--- src/rtl/fifo_prog_flags.sv ---
// Synchronous FIFO with optional first-word-fall-through output, programmable
// almost-full/almost-empty thresholds, occupancy count, flush and sticky error flags.
module fifo_prog_flags #(
  parameter int DATA_WIDTH = 64,
  parameter int ADDR_WIDTH = 4,
  parameter int RAM_DEPTH  = 1 << ADDR_WIDTH,
  parameter bit FWFT       = 1'b0,
  parameter     TYPE       = "block"
) (
  input  logic                  clk,
  input  logic                  reset,
  input  logic                  flush,
  input  logic                  s_write_req,
  input  logic [DATA_WIDTH-1:0] s_write_data,
  output logic                  s_write_ready,
  input  logic                  s_read_req,
  output logic [DATA_WIDTH-1:0] s_read_data,
  output logic                  s_read_ready,
  input  logic [ADDR_WIDTH:0]   af_thresh,
  input  logic [ADDR_WIDTH:0]   ae_thresh,
  output logic [ADDR_WIDTH:0]   fifo_count,
  output logic                  almost_full,
  output logic                  almost_empty,
  output logic                  overflow,
  output logic                  underflow,
  input  logic                  clear_err
);

  localparam logic [ADDR_WIDTH:0] DEPTH_C = (ADDR_WIDTH+1)'(RAM_DEPTH);

  (* ram_style = TYPE *) logic [DATA_WIDTH-1:0] mem [RAM_DEPTH];

  logic [ADDR_WIDTH-1:0] wr_ptr, rd_ptr, rd_ptr_nxt;
  logic [ADDR_WIDTH:0]   count_nxt;
  logic [DATA_WIDTH-1:0] head_nxt;
  logic                  full, empty, wr_acc, rd_acc;

  assign full          = (fifo_count == DEPTH_C);
  assign empty         = (fifo_count == '0);
  assign s_write_ready = !full;
  assign s_read_ready  = !empty;

  // Flush wins over both requests, so neither is accepted in that cycle.
  assign wr_acc = s_write_req && !full  && !flush;
  assign rd_acc = s_read_req  && !empty && !flush;

  always_comb begin
    count_nxt  = fifo_count;
    rd_ptr_nxt = rd_ptr + ADDR_WIDTH'(rd_acc);
    if (flush) begin
      count_nxt  = '0;
      rd_ptr_nxt = '0;
    end else if (wr_acc && !rd_acc) begin
      count_nxt = fifo_count + 1'b1;
    end else if (rd_acc && !wr_acc) begin
      count_nxt = fifo_count - 1'b1;
    end
  end

  // Next head word: bypass the incoming word when it lands exactly at the new head.
  assign head_nxt = (wr_acc && (wr_ptr == rd_ptr_nxt)) ? s_write_data : mem[rd_ptr_nxt];

  always_ff @(posedge clk) begin
    if (wr_acc) mem[wr_ptr] <= s_write_data;
  end

  always_ff @(posedge clk) begin
    if (reset) begin
      wr_ptr       <= '0;
      rd_ptr       <= '0;
      fifo_count   <= '0;
      almost_full  <= 1'b0;
      almost_empty <= 1'b1;
      overflow     <= 1'b0;
      underflow    <= 1'b0;
    end else begin
      wr_ptr       <= flush ? '0 : wr_ptr + ADDR_WIDTH'(wr_acc);
      rd_ptr       <= rd_ptr_nxt;
      fifo_count   <= count_nxt;
      almost_full  <= (count_nxt >= af_thresh);
      almost_empty <= (count_nxt <= ae_thresh);
      // A new error in the same cycle as clear_err keeps the flag set.
      overflow     <= (s_write_req && full  && !flush) || (overflow  && !clear_err);
      underflow    <= (s_read_req  && empty && !flush) || (underflow && !clear_err);
    end
  end

  always_ff @(posedge clk) begin
    if (reset) begin
      s_read_data <= '0;
    end else if (FWFT) begin
      if (!flush && (count_nxt != '0)) s_read_data <= head_nxt;
    end else begin
      if (rd_acc) s_read_data <= mem[rd_ptr];
    end
  end

endmodule
--- config.mk ---
export PLATFORM = ihp-sg13g2
export DESIGN_NAME = fifo_prog_flags
export DESIGN_NICKNAME = d
export VERILOG_FILES = /design/src/rtl/fifo_prog_flags.sv
export SDC_FILE = /design/constraint.sdc
export NUM_CORES = 1
export LEC_CHECK = 0
export ABC_CLOCK_PERIOD_IN_PS = 1600
export BUFFER_PORTS_ARGS = -buffer_cell sg13g2_buf_2
export CAP_MARGIN = 20
export CORE_ASPECT_RATIO = 0.6
export CORE_MARGIN = 20
export CORE_UTILIZATION = 40
export CTS_BUF_LIST = sg13g2_buf_2
export CTS_CLUSTER_DIAMETER = 200
export DETAILED_ROUTE_END_ITERATION = 10
export SLEW_MARGIN = 40
export SYNTH_ARGS = -nofsm -noshare
export SYNTH_HDL_FRONTEND = slang
export SYNTH_SLANG_ARGS = --single-unit
--- constraint.sdc ---
create_clock -name clk -period 1.6 [get_ports clk]
set_input_delay 0.48 -clock clk [delete_from_list [all_inputs] [get_ports clk]]
set_output_delay 0.48 -clock clk [all_outputs]
set_load 0.01 [all_outputs]
* Word-level counts from Yosys, hierarchy flattened
Memory sizes are Yosys's and may differ from the RTL's. A register that Yosys moved wholly into a read port is not among the register bits.
Cells that the tools add are included.
** Word-level totals
- Memory bits (writable) :: 1024
- Output and inout bits :: 75
- Memories kept :: 1
- Input port bits :: 80
- Register bits :: 17
- Word-level logic and storage cells :: 42
** Memory list
- mem :: words 16, width 64, read ports 1, clocked after memory_dff 1, wr ports 1, RTL line 31 : (* ram_style = TYPE *) logic [DATA_WIDTH-1:0] mem [RAM_DEPTH];
** Cells by class
- Equality and inequality tests :: 1
- Mux-type cells :: 5
- Order comparisons :: 2
- Reduce and logical (&&, ||, !) cells :: 22
- Add/subtract/negate cells :: 4
** Operators by type and width (count)
- two-way mux 5 bit :: 3
- logical AND 1 bit :: 12
- adder 4 x 1 -> 4 bit :: 2
- zero test 1 bit :: 6
- adder 5 x 1 -> 5 bit (second input constant) :: 1
- == test 5 bit (second input constant) :: 1
- >= comparator 5 bit :: 1
- <= comparator 5 bit :: 1
- zero test 5 bit :: 1
- subtractor 5 x 1 -> 5 bit (second input constant) :: 1
- logical OR 1 bit :: 2
- two-way mux 1 bit :: 2
- OR reduction 2 bit :: 1

* Longest topological paths before layout
Gate-level depths: netlist (run 1).
- Word-level depth :: 10
- Gate-level depth with buffers :: 11
- Mapped depth without buffers :: 7

* Worst setup path after synthesis (run 1)
Ideal clock, no wire load.
- Path kind :: input port to flip-flop
- Start :: input port s_write_req
- End :: register almost_empty
- Setup slack :: -11 ps
- Arrival time :: 1495 ps
- Stages on the path :: 11
- Buffers on the path :: 4
- Data required time :: 1484 ps
- Setup time :: 116 ps
- Cell sequence :: buf_8 nor2b_2 buf_8 and3_1 buf_2 a22oi_1 mux2_1 buf_1 nand4_1 a22oi_1 or3_1
** Between the ends
- Cells in the longest elaborated chain, start to end :: 8
- Elaborated cells on any way between the ends :: 9
- Classes of those cells :: 1 x order compare; 3 x mux; 5 x reduce/logical
** Ends and longest elaborated chain
- start, declared :: RTL line 13 : input logic s_write_req,
- logical AND 1 bit * (2 in a row) :: RTL line 44 : assign wr_acc = s_write_req && !full && !flush;
- zero test 1 bit :: RTL line 55 : end else if (rd_acc && !wr_acc) begin
- logical AND 1 bit :: RTL line 55
- two-way mux 5 bit :: RTL line 55
- two-way mux 5 bit * :: RTL line 53 : end else if (wr_acc && !rd_acc) begin
- two-way mux 5 bit * :: RTL line 50 : if (flush) begin
- <= comparator 5 bit * :: RTL line 81 : almost_empty <= (count_nxt <= ae_thresh);
- end signal, assigned :: RTL line 81
- end, declared :: RTL line 23 : output logic almost_empty,
Mark *: on every way between the ends. The rest lies on a longest branch, timed or not.
A chain may end at the register's enable or synchronous reset.

* Worst setup path in the final report (run 1)
- Start :: register fifo_count[3]
- End :: output port s_read_ready
** Between the ends
- Cells in the longest elaborated chain, start to end :: 2
** Ends and longest elaborated chain
- start, declared :: RTL line 21 : output logic [ADDR_WIDTH:0] fifo_count,
- start signal, assigned :: RTL line 79 : fifo_count <= count_nxt;
- zero test 5 bit :: RTL line 39 : assign empty = (fifo_count == '0);
- zero test 1 bit :: RTL line 41 : assign s_read_ready = !empty;
- end, declared :: RTL line 18 : output logic s_read_ready,
No other way between the ends.

==> qor.yml, run 1 <==
synth-seq-cells: 1105
antenna_found_initial: 9
ys.flop_type: "dfrbpq_1"
skew_ns: 0.0621
synthCells: 3165
io_buffers: 154
timing_worst_setup_path_type: "register to primary output"
drt_iter0_drc: 927
routed_wl_microns: 179000
min_path_type: "input port to register"
worstMarginPinSlew_ns: 0.423
core.rowCount: 98
final_core_util_pct: 49.5
path_clk_slew_ns: 0.10
place_congestion: 0.482
die_x_microns: 665
synth_mux_area_share_pct: 32.8
placed_area_sq_mm: 0.105
final_common_cell: "tiehi"
numCtsBuffers: 188
crit_required_ns: 1.12
grt_max_degree: 17
final_area_sq_mm: 0.115
cts_max_level: 5
slew_viol_final: 0
yosys.area_share.simple_pct: 2.15
cap_violations: 0
synth_comb_area_leader: "multiplexers"
cts_sinks: 1105
synth_compound_area_share_pct: 0.914
finalWorstSetupSlack_ns: -0.397
nWellTaps: 0
fmax_ghz: 0.501
ir_drop_v: 0.0204
core_area_sq_mm: 0.232
drt_pass1_iterations: 4
startpoint_type: "register"
die_area_sq_mm: 0.276
total_power_w: 0.0491
drv_fanout: 1
syn_to_final_growth_pct: 22.0
ant_nets: 0
num_vias: 28779
grt_overflow: 0
rsz0062_at_grt: "true"
p_leak_nw: 8160
fp.dieH_microns: 415
report.final.setup_viol: 193
insertion_delay_ns: 0.85
diodes: 0
outcome: "finished, violations left"
cts-root-buf: "buf_2"
drt-vias-per-instance: 5.68
synth-xor-area-share_pct: 0.108
grt_pass1_vias: 32706
ys_seq_area_share_pct: 57.7
synth_area_sq_mm: 0.0938
timing.slew.headroom_pct: 83.1
cts_tree: "built"
yosys_warnings: 1
p_per_area_mw_per_mm2: 429
worstPathMaxFanout: 6
period_share_pct: 125
grt_pass1_wl_microns: 260000
drt-wirelength-per-cell_microns: 35.4
avgSynthCellArea_sq_um: 29.6
dp_hpwl_microns: 135000
synth.distinct_cells: 39
io_pins: 155
fin_crit_ns: 2.00
cp-end-kind: "primary output"
violations: "max-fanout violations, negative setup slack"
drive_above_1_share_pct: 15.5
initial_core_util_pct: 40.5
track_usage_pct: 8.16
nets: 5135
drc: 0
ctsLongestPathBuffers: 4
hold_violations: 0
fillers: 12121
critPathArrivalTime_ns: 1.52
mostFrequentLayoutCells: "tiehi (1105), dfrbpq_1 (1075), mux2_1 (1025), buf_2 (387), buf_1 (368)"
layer usage:
layer   up-vias  global-route usage (%)  routed length (microns)  share of wire (%)
Metal1    15473                       -                        -                  -
Metal2    13160                    16.1                    81600                 45
Metal3      126                    16.4                    97000                 54
Metal4       20                       0                      611               0.34
Metal5        -                       0                      135              0.075
worst max-delay path: stages, from the launching register on:
cell	delay [ns]
dfrbpq_1	0.21
buf_4	0.10
buf_8	0.09
nor3_2	0.09
nand2_2	0.10
buf_2	0.11
metrics by stage:
stage	hold WS [ns]	setup WS (ns)	setup TNS, ns	instances
final	0.233	-0.397	-4.28	5066
after global routing	0.00691	-0.674	-113.44	5066
after floorplan	0.298	0.0103	0	4269
after global placement	0.284	-0.302	-166.86	4634
after CTS	0.0171	-0.514	-11.21	4986
after detailed placement	0.289	-0.289	-173.64	4634
kinds of logic after synthesis:
family / Yosys count
buffers and inverters: 377
AND/OR/NAND/NOR: 238
multiplexers: 1345
XOR/XNOR: 7
AO/OA/AOI/OAI: 92
other: 1
flip-flops: 1105
flip-flops by register name, summed over array words and instances, names as in the netlist:
register	flops
fifo_count	5
overflow	1
almost_empty	1
almost_full	1
rd_ptr	4
underflow	1
mem	1024
s_read_data	64
wr_ptr	4
cell usage after synthesis (9+ instances only):
| library cell | number | area (sq um) |
|---|---|---|
| buf_8 | 61 | 1440 |
| nand3_1 | 13 | 118 |
| mux2_1 | 1025 | 18600 |
| mux4_1 | 320 | 12200 |
| buf_16 | 49 | 2220 |
| buf_4 | 31 | 450 |
| a21oi_1 | 76 | 689 |
| buf_1 | 174 | 1260 |
| nand2_1 | 141 | 1020 |
| nor2_1 | 18 | 131 |
| o21ai_1 | 9 | 81.6 |
| dfrbpq_1 | 1105 | 54100 |
| buf_2 | 58 | 526 |
| nand2_2 | 10 | 109 |
what timing repair did:
item,4_1_cts,5_1_grt
pin swaps,5,10
setup endpoints to repair,81,916
setup buffers,74,88
hold endpoints to repair,915,3
resized for setup,75,322
hold buffers,78,3
layout make-up:
type	instances	area [sq um]	area share, %
tie cells	1105	8020	7.00
inverters	4	23.6	0.0206
repair buffers	969	16700	14.5
clock buffers	199	1810	1.58
flip-flops and latches	1105	54200	47.3
clock inverters	2	23.6	0.0206
multi-input cells	1682	33800	29.5
path summary, 6_finish.rpt:
check                                    start  depth (start not counted)  slack [ns]                            to
setup / recovery      fifo_count[3]$_SDFF_PP0_                          5       -0.40                  s_read_ready
hold / removal                       clear_err                          4        0.23           overflow$_SDFF_PP0_
setup reg to reg      fifo_count[3]$_SDFF_PP0_                         13       -0.05          mem[3][30]$_DFFE_PP_
hold reg to reg   s_read_data[35]$_SDFFE_PP0P_                          2        0.31  s_read_data[35]$_SDFFE_PP0P_
power by group:
group	internal (W)	switching, W
Clock	0.00252	0.00630
Combinational	0.00122	0.00110
Sequential	0.0377	0.000264
Total	0.0414	0.00766
(Power assumes the default switching activity.)
==> inputs of run 2 (changes only) <==
--- a/constraint.sdc
+++ b/constraint.sdc
@@ -3,2 +3,2 @@
 set_output_delay 0.48 -clock clk [all_outputs]
-set_load 0.01 [all_outputs]
+set_load 0.1 [all_outputs]
==> qor.yml, run 2 (synthesis gave the netlist of run 1 again) <==
drt-vias-per-instance: 5.74  # +1.1%
place_congestion: 0.483  # about the same
final_core_util_pct: 48.2  # -1.3 points
fmax_ghz: 0.483  # -3.5%
crit_required_ns: 1.12  # about the same
drc: 0  # unchanged
numCtsBuffers: 188  # unchanged
p_per_area_mw_per_mm2: 440  # +2.7%
skew_ns: 0.0852  # +0.0230 ns
min_path_cells: 3  # -1
timing.slew.headroom_pct: 82.3  # -0.88 points
period_share_pct: 129  # +4.5 points
mostFrequentLayoutCells: "tiehi (1105), dfrbpq_1 (1034), mux2_1 (1025), buf_2 (362), mux4_1 (320)"
timing_worst_setup_path_type: "register to primary output"
antenna_found_initial: 2  # -7
final_common_cell: "tiehi"
drive_above_1_share_pct: 16.1  # +0.59 points
cp-startpoint: "fifo_count[0]$_SDFF_PP0_"
path_buf_inv: 2  # -1
tns_ns: -4.97  # -0.690 ns
report.final.setup_viol: 76  # -61%
grt_overflow: 0  # unchanged
min_path_type: "input port to register"
track_usage_pct: 8.19  # +0.029 points
critPathArrivalTime_ns: 1.59  # +0.07 ns
slowest_stage: "dfrbpq_2"
crit_family: "simple AND/OR/NAND/NOR gates"
cp_slowest_stage_delay_ns: 0.22  # about the same
hold_path_end: "s_read_data[24]$_SDFFE_PP0P_"
fillers: 12374  # +2.1%
routed-wl-metal3_microns: 97000  # about the same
syn_to_final_growth_pct: 18.9
reg2reg_depth: 11  # -2
die_x_microns: 665  # unchanged
reg2reg_from: "fifo_count[0]$_SDFF_PP0_"
insertion_delay_ns: 0.89  # +0.04 ns
ir_drop_v: 0.00696  # -66%
cts-root-buf: "buf_2"
grt_pass1_vias: 32902  # +0.60%
pwr-share-clk_pct: 18.0  # about the same
nets: 5056  # -1.5%
rsz0062_at_grt: "true"
cts_max_level: 5  # unchanged
worstMarginPinSlew_ns: 0.445  # +0.0222 ns
outcome: "finished, violations left"
drt_iter0_drc: 806  # -13%
drt_pass1_iterations: 4  # unchanged
core_area_sq_mm: 0.232  # unchanged
fin_crit_ns: 2.07  # +0.0723 ns
cp-end-kind: "primary output"
violations: "max-fanout violations, negative setup slack"
slew_viol_final: 0  # unchanged
die_area_sq_mm: 0.276  # unchanged
cts_sinks: 1105  # unchanged
startpoint_type: "register"
ctsLongestPathBuffers: 4  # unchanged
internal_power_w: 0.0414  # about the same
worstPathMaxFanout: 2  # -4
power_frac_seq_pct: 77.3  # about the same
drt-wirelength-per-cell_microns: 35.7  # +0.72%
wl_metal2_microns: 80400  # -1.5%
ant_nets: 0  # unchanged
largest_reg_flops: 1024  # unchanged
place_ws_ns: -0.377  # -0.0878 ns
p_leak_nw: 8270  # +1.4%
regMostFlops: "mem"
nWellTaps: 0  # unchanged
cp_cell_sequence: "nor4_2 > buf_2 > nand2_2 > buf_8"
p_comb_share_pct: 4.8  # about the same
fp.dieH_microns: 415  # unchanged
hold_start: "reset"
hold_violations: 0  # unchanged
io_buffers: 154  # unchanged
cts_tree: "built"
reg.largest.list: "mem: 1024 flops, s_read_data: 64 flops, fifo_count: 5 flops"
num_vias: 28647  # -0.46%
path_clk_slew_ns: 0.11  # about the same
regToRegEndpoint: "mem[9][14]$_DFFE_PP_"
wl_metal4_microns: 493  # -19%
grt_pass1_wl_microns: 261000  # +0.19%
sw_frac_of_total_pct: 15.7  # +0.079 points
ff2ff_setup_slack_ns: 0  # +0.05 ns
core.rowCount: 98  # unchanged
dp_hpwl_microns: 133000  # -1.1%
io_pins: 155  # unchanged
grt_max_degree: 17  # unchanged
cap_violations: 0  # unchanged
finalWorstSetupSlack_ns: -0.469  # -0.0723 ns
initial_core_util_pct: 40.5  # unchanged
routed_wl_microns: 178000  # -0.83%
switchingPower_w: 0.00770  # +0.56%
drv_fanout: 1  # unchanged
run 2: changes by cell type in the layout (fill, tap and decap cells not counted), sizes merged:
cell / change
dlygate4sd3: -1
buf: -78
antennanp: +1
run 2: area by class of cell:
| cell class | count | area [sq um] | area share (%) |
|---|---|---|---|
| tie cells | 1105 | 8020 | 7.19 |
| multi-input cells | 1682 | 33800 | 30.3 |
| clock inverters | 2 | 23.6 | 0.0211 |
| diodes | 1 | 5.44 | 0.00488 |
| inverters | 4 | 23.6 | 0.0211 |
| flip-flops and latches | 1105 | 54300 | 48.6 |
| clock buffers | 199 | 1810 | 1.62 |
| repair buffers | 890 | 13600 | 12.2 |
run 2: repair_timing:
action,4_1_cts,5_1_grt
endpoints found under the hold margin,940,0
gates cloned,0,0
setup buffers,64,20
resized for setup,265,58
hold buffers,80,0
endpoints found under the setup margin,142,622
pin swaps,4,7
run 2: layer usage:
layer / GRT usage (%) / part of all wire, %
Metal2: 16.2 / 45
Metal3: 16.4 / 55
Metal4: 0.00448 / 0.28
Metal5: 0 / 0.028
run 2: worst max path at each step:
stage | depth (start not counted) | to | slack, ns
5_1_grt | 4 | s_write_ready | -0.70
6_report | 4 | s_write_ready | -0.47
3_3_place_gp | 10 | mem[14][41]$_DFFE_PP_ | -0.36
3_5_place_dp | 10 | mem[14][60]$_DFFE_PP_ | -0.38
4_1_cts | 4 | s_write_ready | -0.53
2_1_floorplan | 11 | almost_empty$_SDFF_PP1_ | 0.01
run 2: per-stage QoR:
stage / total power [W] / instance area [sq um] / hold WS, ns / instances
floorplan: 0.0404 / 102000 / 0.298 / 4269
global placement: 0.0410 / 105000 / 0.285 / 4624
detailed placement: 0.0411 / 105000 / 0.291 / 4624
CTS: 0.0492 / 111000 / 0.0927 / 4969
global route: 0.0504 / 112000 / 0.0202 / 4987
finish: 0.0491 / 112000 / 0.204 / 4988
run 2: worst register-to-register path: stages, from the launching register on:
cell and delay (ns):
dfrbpq_2 0.22, nor4_2 0.20, buf_1 0.12, a21oi_2 0.08, buf_8 0.10, nand2_2 0.06
nor2_2 0.04, buf_2 0.10, nand2_2 0.05, buf_4 0.15, buf_4 0.16, mux2_1 0.17
run 2: power by group through the flow:
stage	registers [W]	clock network (W)	logic, W
4_1_cts	0.0379	0.00894	0.00232
3_3_place_gp	0.0389	0	0.00211
6_report	0.0379	0.00882	0.00235
5_1_grt	0.0379	0.00996	0.00258
2_1_floorplan	0.0389	0	0.00155
3_5_place_dp	0.0389	0	0.00213
==> inputs of run 3 (changes only) <==
Settings changed: CAP_MARGIN 20 to 30, CORE_MARGIN 20 to default.
==> qor.yml, run 3 (synthesis gave the netlist of run 1 again) <==
outcome: "finished, violations left"
violations: "max-fanout violations, negative setup slack"
cp-startpoint: "fifo_count[2]$_SDFF_PP0_"
drv_fanout: 1  # unchanged
place_congestion: 0.449  # -6.9%
path_clk_slew_ns: 0.09  # -0.02 ns
crit_family: "simple AND/OR/NAND/NOR gates"
p_leak_nw: 8220  # -0.63%
dp_hpwl_microns: 133000  # -0.51%
sw_frac_of_total_pct: 15.7  # about the same
rsz0062_at_grt: "true"
cap_violations: 0  # unchanged
fmax_ghz: 0.485  # +0.35%
placed_area_sq_mm: 0.105  # -0.25%
cp_slowest_stage_delay_ns: 0.21  # about the same
drt-wirelength-per-cell_microns: 35.3  # -1.1%
ant_nets: 0  # unchanged
worstPathMaxFanout: 2  # unchanged
p_comb_share_pct: 4.8  # about the same
final_common_cell: "tiehi"
fin_crit_ns: 2.06  # -0.00722 ns
drt_pass1_iterations: 4  # unchanged
cts_max_level: 5  # unchanged
internal_power_w: 0.0414  # about the same
nets: 5091  # +0.69%
fp.dieH_microns: 410  # -1.2%
diodes: 0  # -1
die_area_sq_mm: 0.271  # -1.9%
io_buffers: 154  # unchanged
core.rowCount: 98  # unchanged
routed_wl_microns: 177000  # -0.41%
die_x_microns: 660  # -0.75%
reg2reg_from: "fifo_count[2]$_SDFF_PP0_"
final_area_sq_mm: 0.113  # +1.4%
drt_iter0_drc: 879  # +9.1%
num_vias: 28601  # -0.16%
io_pins: 155  # unchanged
pwr-share-clk_pct: 18.0  # about the same
cp-end-kind: "primary output"
tns_ns: -5.24  # -0.270 ns
period_share_pct: 129  # -0.45 points
mostFrequentLayoutCells: "tiehi (1105), dfrbpq_1 (1032), mux2_1 (1025), buf_2 (358), buf_1 (335)"
skew_ns: 0.0635  # -0.0216 ns
hold_violations: 0  # unchanged
initial_core_util_pct: 40.5  # unchanged
ir_drop_v: 0.00801  # +15%
hold_start: "s_write_data[45]"
grt_overflow: 0  # unchanged
cts_tree: "built"
regMostFlops: "mem"
numCtsBuffers: 188  # unchanged
p_per_area_mw_per_mm2: 434  # -1.4%
drive_above_1_share_pct: 16.3  # +0.23 points
grt_pass1_vias: 32661  # -0.73%
worstMarginPinSlew_ns: 0.451  # +0.00604 ns
fillers: 12223  # -1.2%
cts-root-buf: "buf_2"
reg.largest.list: "mem: 1024 flops, s_read_data: 64 flops, fifo_count: 5 flops"
drt-vias-per-instance: 5.70  # -0.84%
grt_max_degree: 17  # unchanged
slowest_stage: "dfrbpq_2"
switchingPower_w: 0.00770  # about the same
ctsLongestPathBuffers: 4  # unchanged
timing.slew.headroom_pct: 82.0  # -0.24 points
drc: 0  # unchanged
insertion_delay_ns: 0.88  # about the same
largest_reg_flops: 1024  # unchanged
critPathArrivalTime_ns: 1.58  # about the same
cts_sinks: 1105  # unchanged
timing_worst_setup_path_type: "register to primary output"
nWellTaps: 0  # unchanged
syn_to_final_growth_pct: 20.6
slew_viol_final: 0  # unchanged
power_frac_seq_pct: 77.2  # about the same
cp_cell_sequence: "nor4_2 > buf_2 > nand2_2 > buf_8"
finalWorstSetupSlack_ns: -0.462  # +0.00722 ns
startpoint_type: "register"
track_usage_pct: 8.33  # +0.14 points
path_buf_inv: 2  # unchanged
antenna_found_initial: 5  # +3
min_path_type: "input port to register"
crit_required_ns: 1.12  # about the same
report.final.setup_viol: 75  # -1.3%
core_area_sq_mm: 0.232  # unchanged
grt_pass1_wl_microns: 259000  # -0.62%
run 3: changes by cell type in the layout (fill, tap and decap cells not counted), moves of 2 or more:
cell	previous run	this run
buf_2	362	358
dfrbpq_2	71	73
buf_4	73	42
buf_16	61	98
and2_2	1	3
dfrbpq_1	1034	1032
and2_1	3	1
buf_8	203	211
buf_1	310	335
run 3: power groups by stage:
stage               Sequential, W  Combinational, W  Clock [W]
detailed placement         0.0389           0.00212          0
finish                     0.0379           0.00235    0.00884
floorplan                  0.0389           0.00155          0
CTS                        0.0379           0.00231    0.00891
global route               0.0379           0.00258    0.00994
global placement           0.0389           0.00210          0
run 3: worst reg2reg max path, delay by kind of cell, from the launching register on:
family                 cells  stage delay (ns)
AOI/OAI and AO/OA          1             0.08
buffers and inverters      6             0.56
DFF                        1             0.21
muxes                      1             0.18
and+or+nand+nor            4             0.38
run 3: through the flow:
step | power, W | std cells | setup WS, ns | utilization [%] | hold slack [ns]
floorplan | 0.0404 | 4269 | 0.0102 | - | 0.298
CTS | 0.0491 | 4948 | -0.564 | 47.7 | 0.0350
global route | 0.0504 | 5022 | -0.703 | 48.9 | 0.0154
global placement | 0.0410 | 4623 | -0.272 | 45.4 | 0.285
detailed placement | 0.0410 | 4623 | -0.256 | 45.4 | 0.289
finish | 0.0491 | 5022 | -0.462 | 48.9 | 0.198
run 3: area by class of cell:
cell class	instances	area, sq um	area share [%]
tie cells	1105	8020	7.09
clock inverters	2	23.6	0.0208
clock buffers	199	1810	1.60
multi-input cells	1682	33800	29.9
flip-flops and latches	1105	54300	48.0
inverters	4	23.6	0.0208
repair buffers	925	15200	13.4
run 3: worst paths after layout:
path	to	cells past startpoint	slack, ns
min	mem[5][45]$_DFFE_PP_	3	0.20
max	s_write_ready	4	-0.46
max reg2reg	mem[1][35]$_DFFE_PP_	12	0.05
min reg2reg	s_read_data[4]$_SDFFE_PP0P_	2	0.33
run 3: timing repair:
item,4_1_cts,5_1_grt
hold endpoints to repair,895,1
endpoints found under the setup margin,75,964
resized for setup,272,176
hold buffers,79,1
setup buffers,45,75
pin swaps,5,18
run 3: metal layers:
metal | vias to the layer above | global-route usage (%) | routed length (microns)
Metal1 | 15380 | - | -
Metal2 | 13129 | 16.6 | 81100
Metal3 | 82 | 16.6 | 95400
Metal4 | 10 | 0 | 537
Metal5 | - | 0 | 73
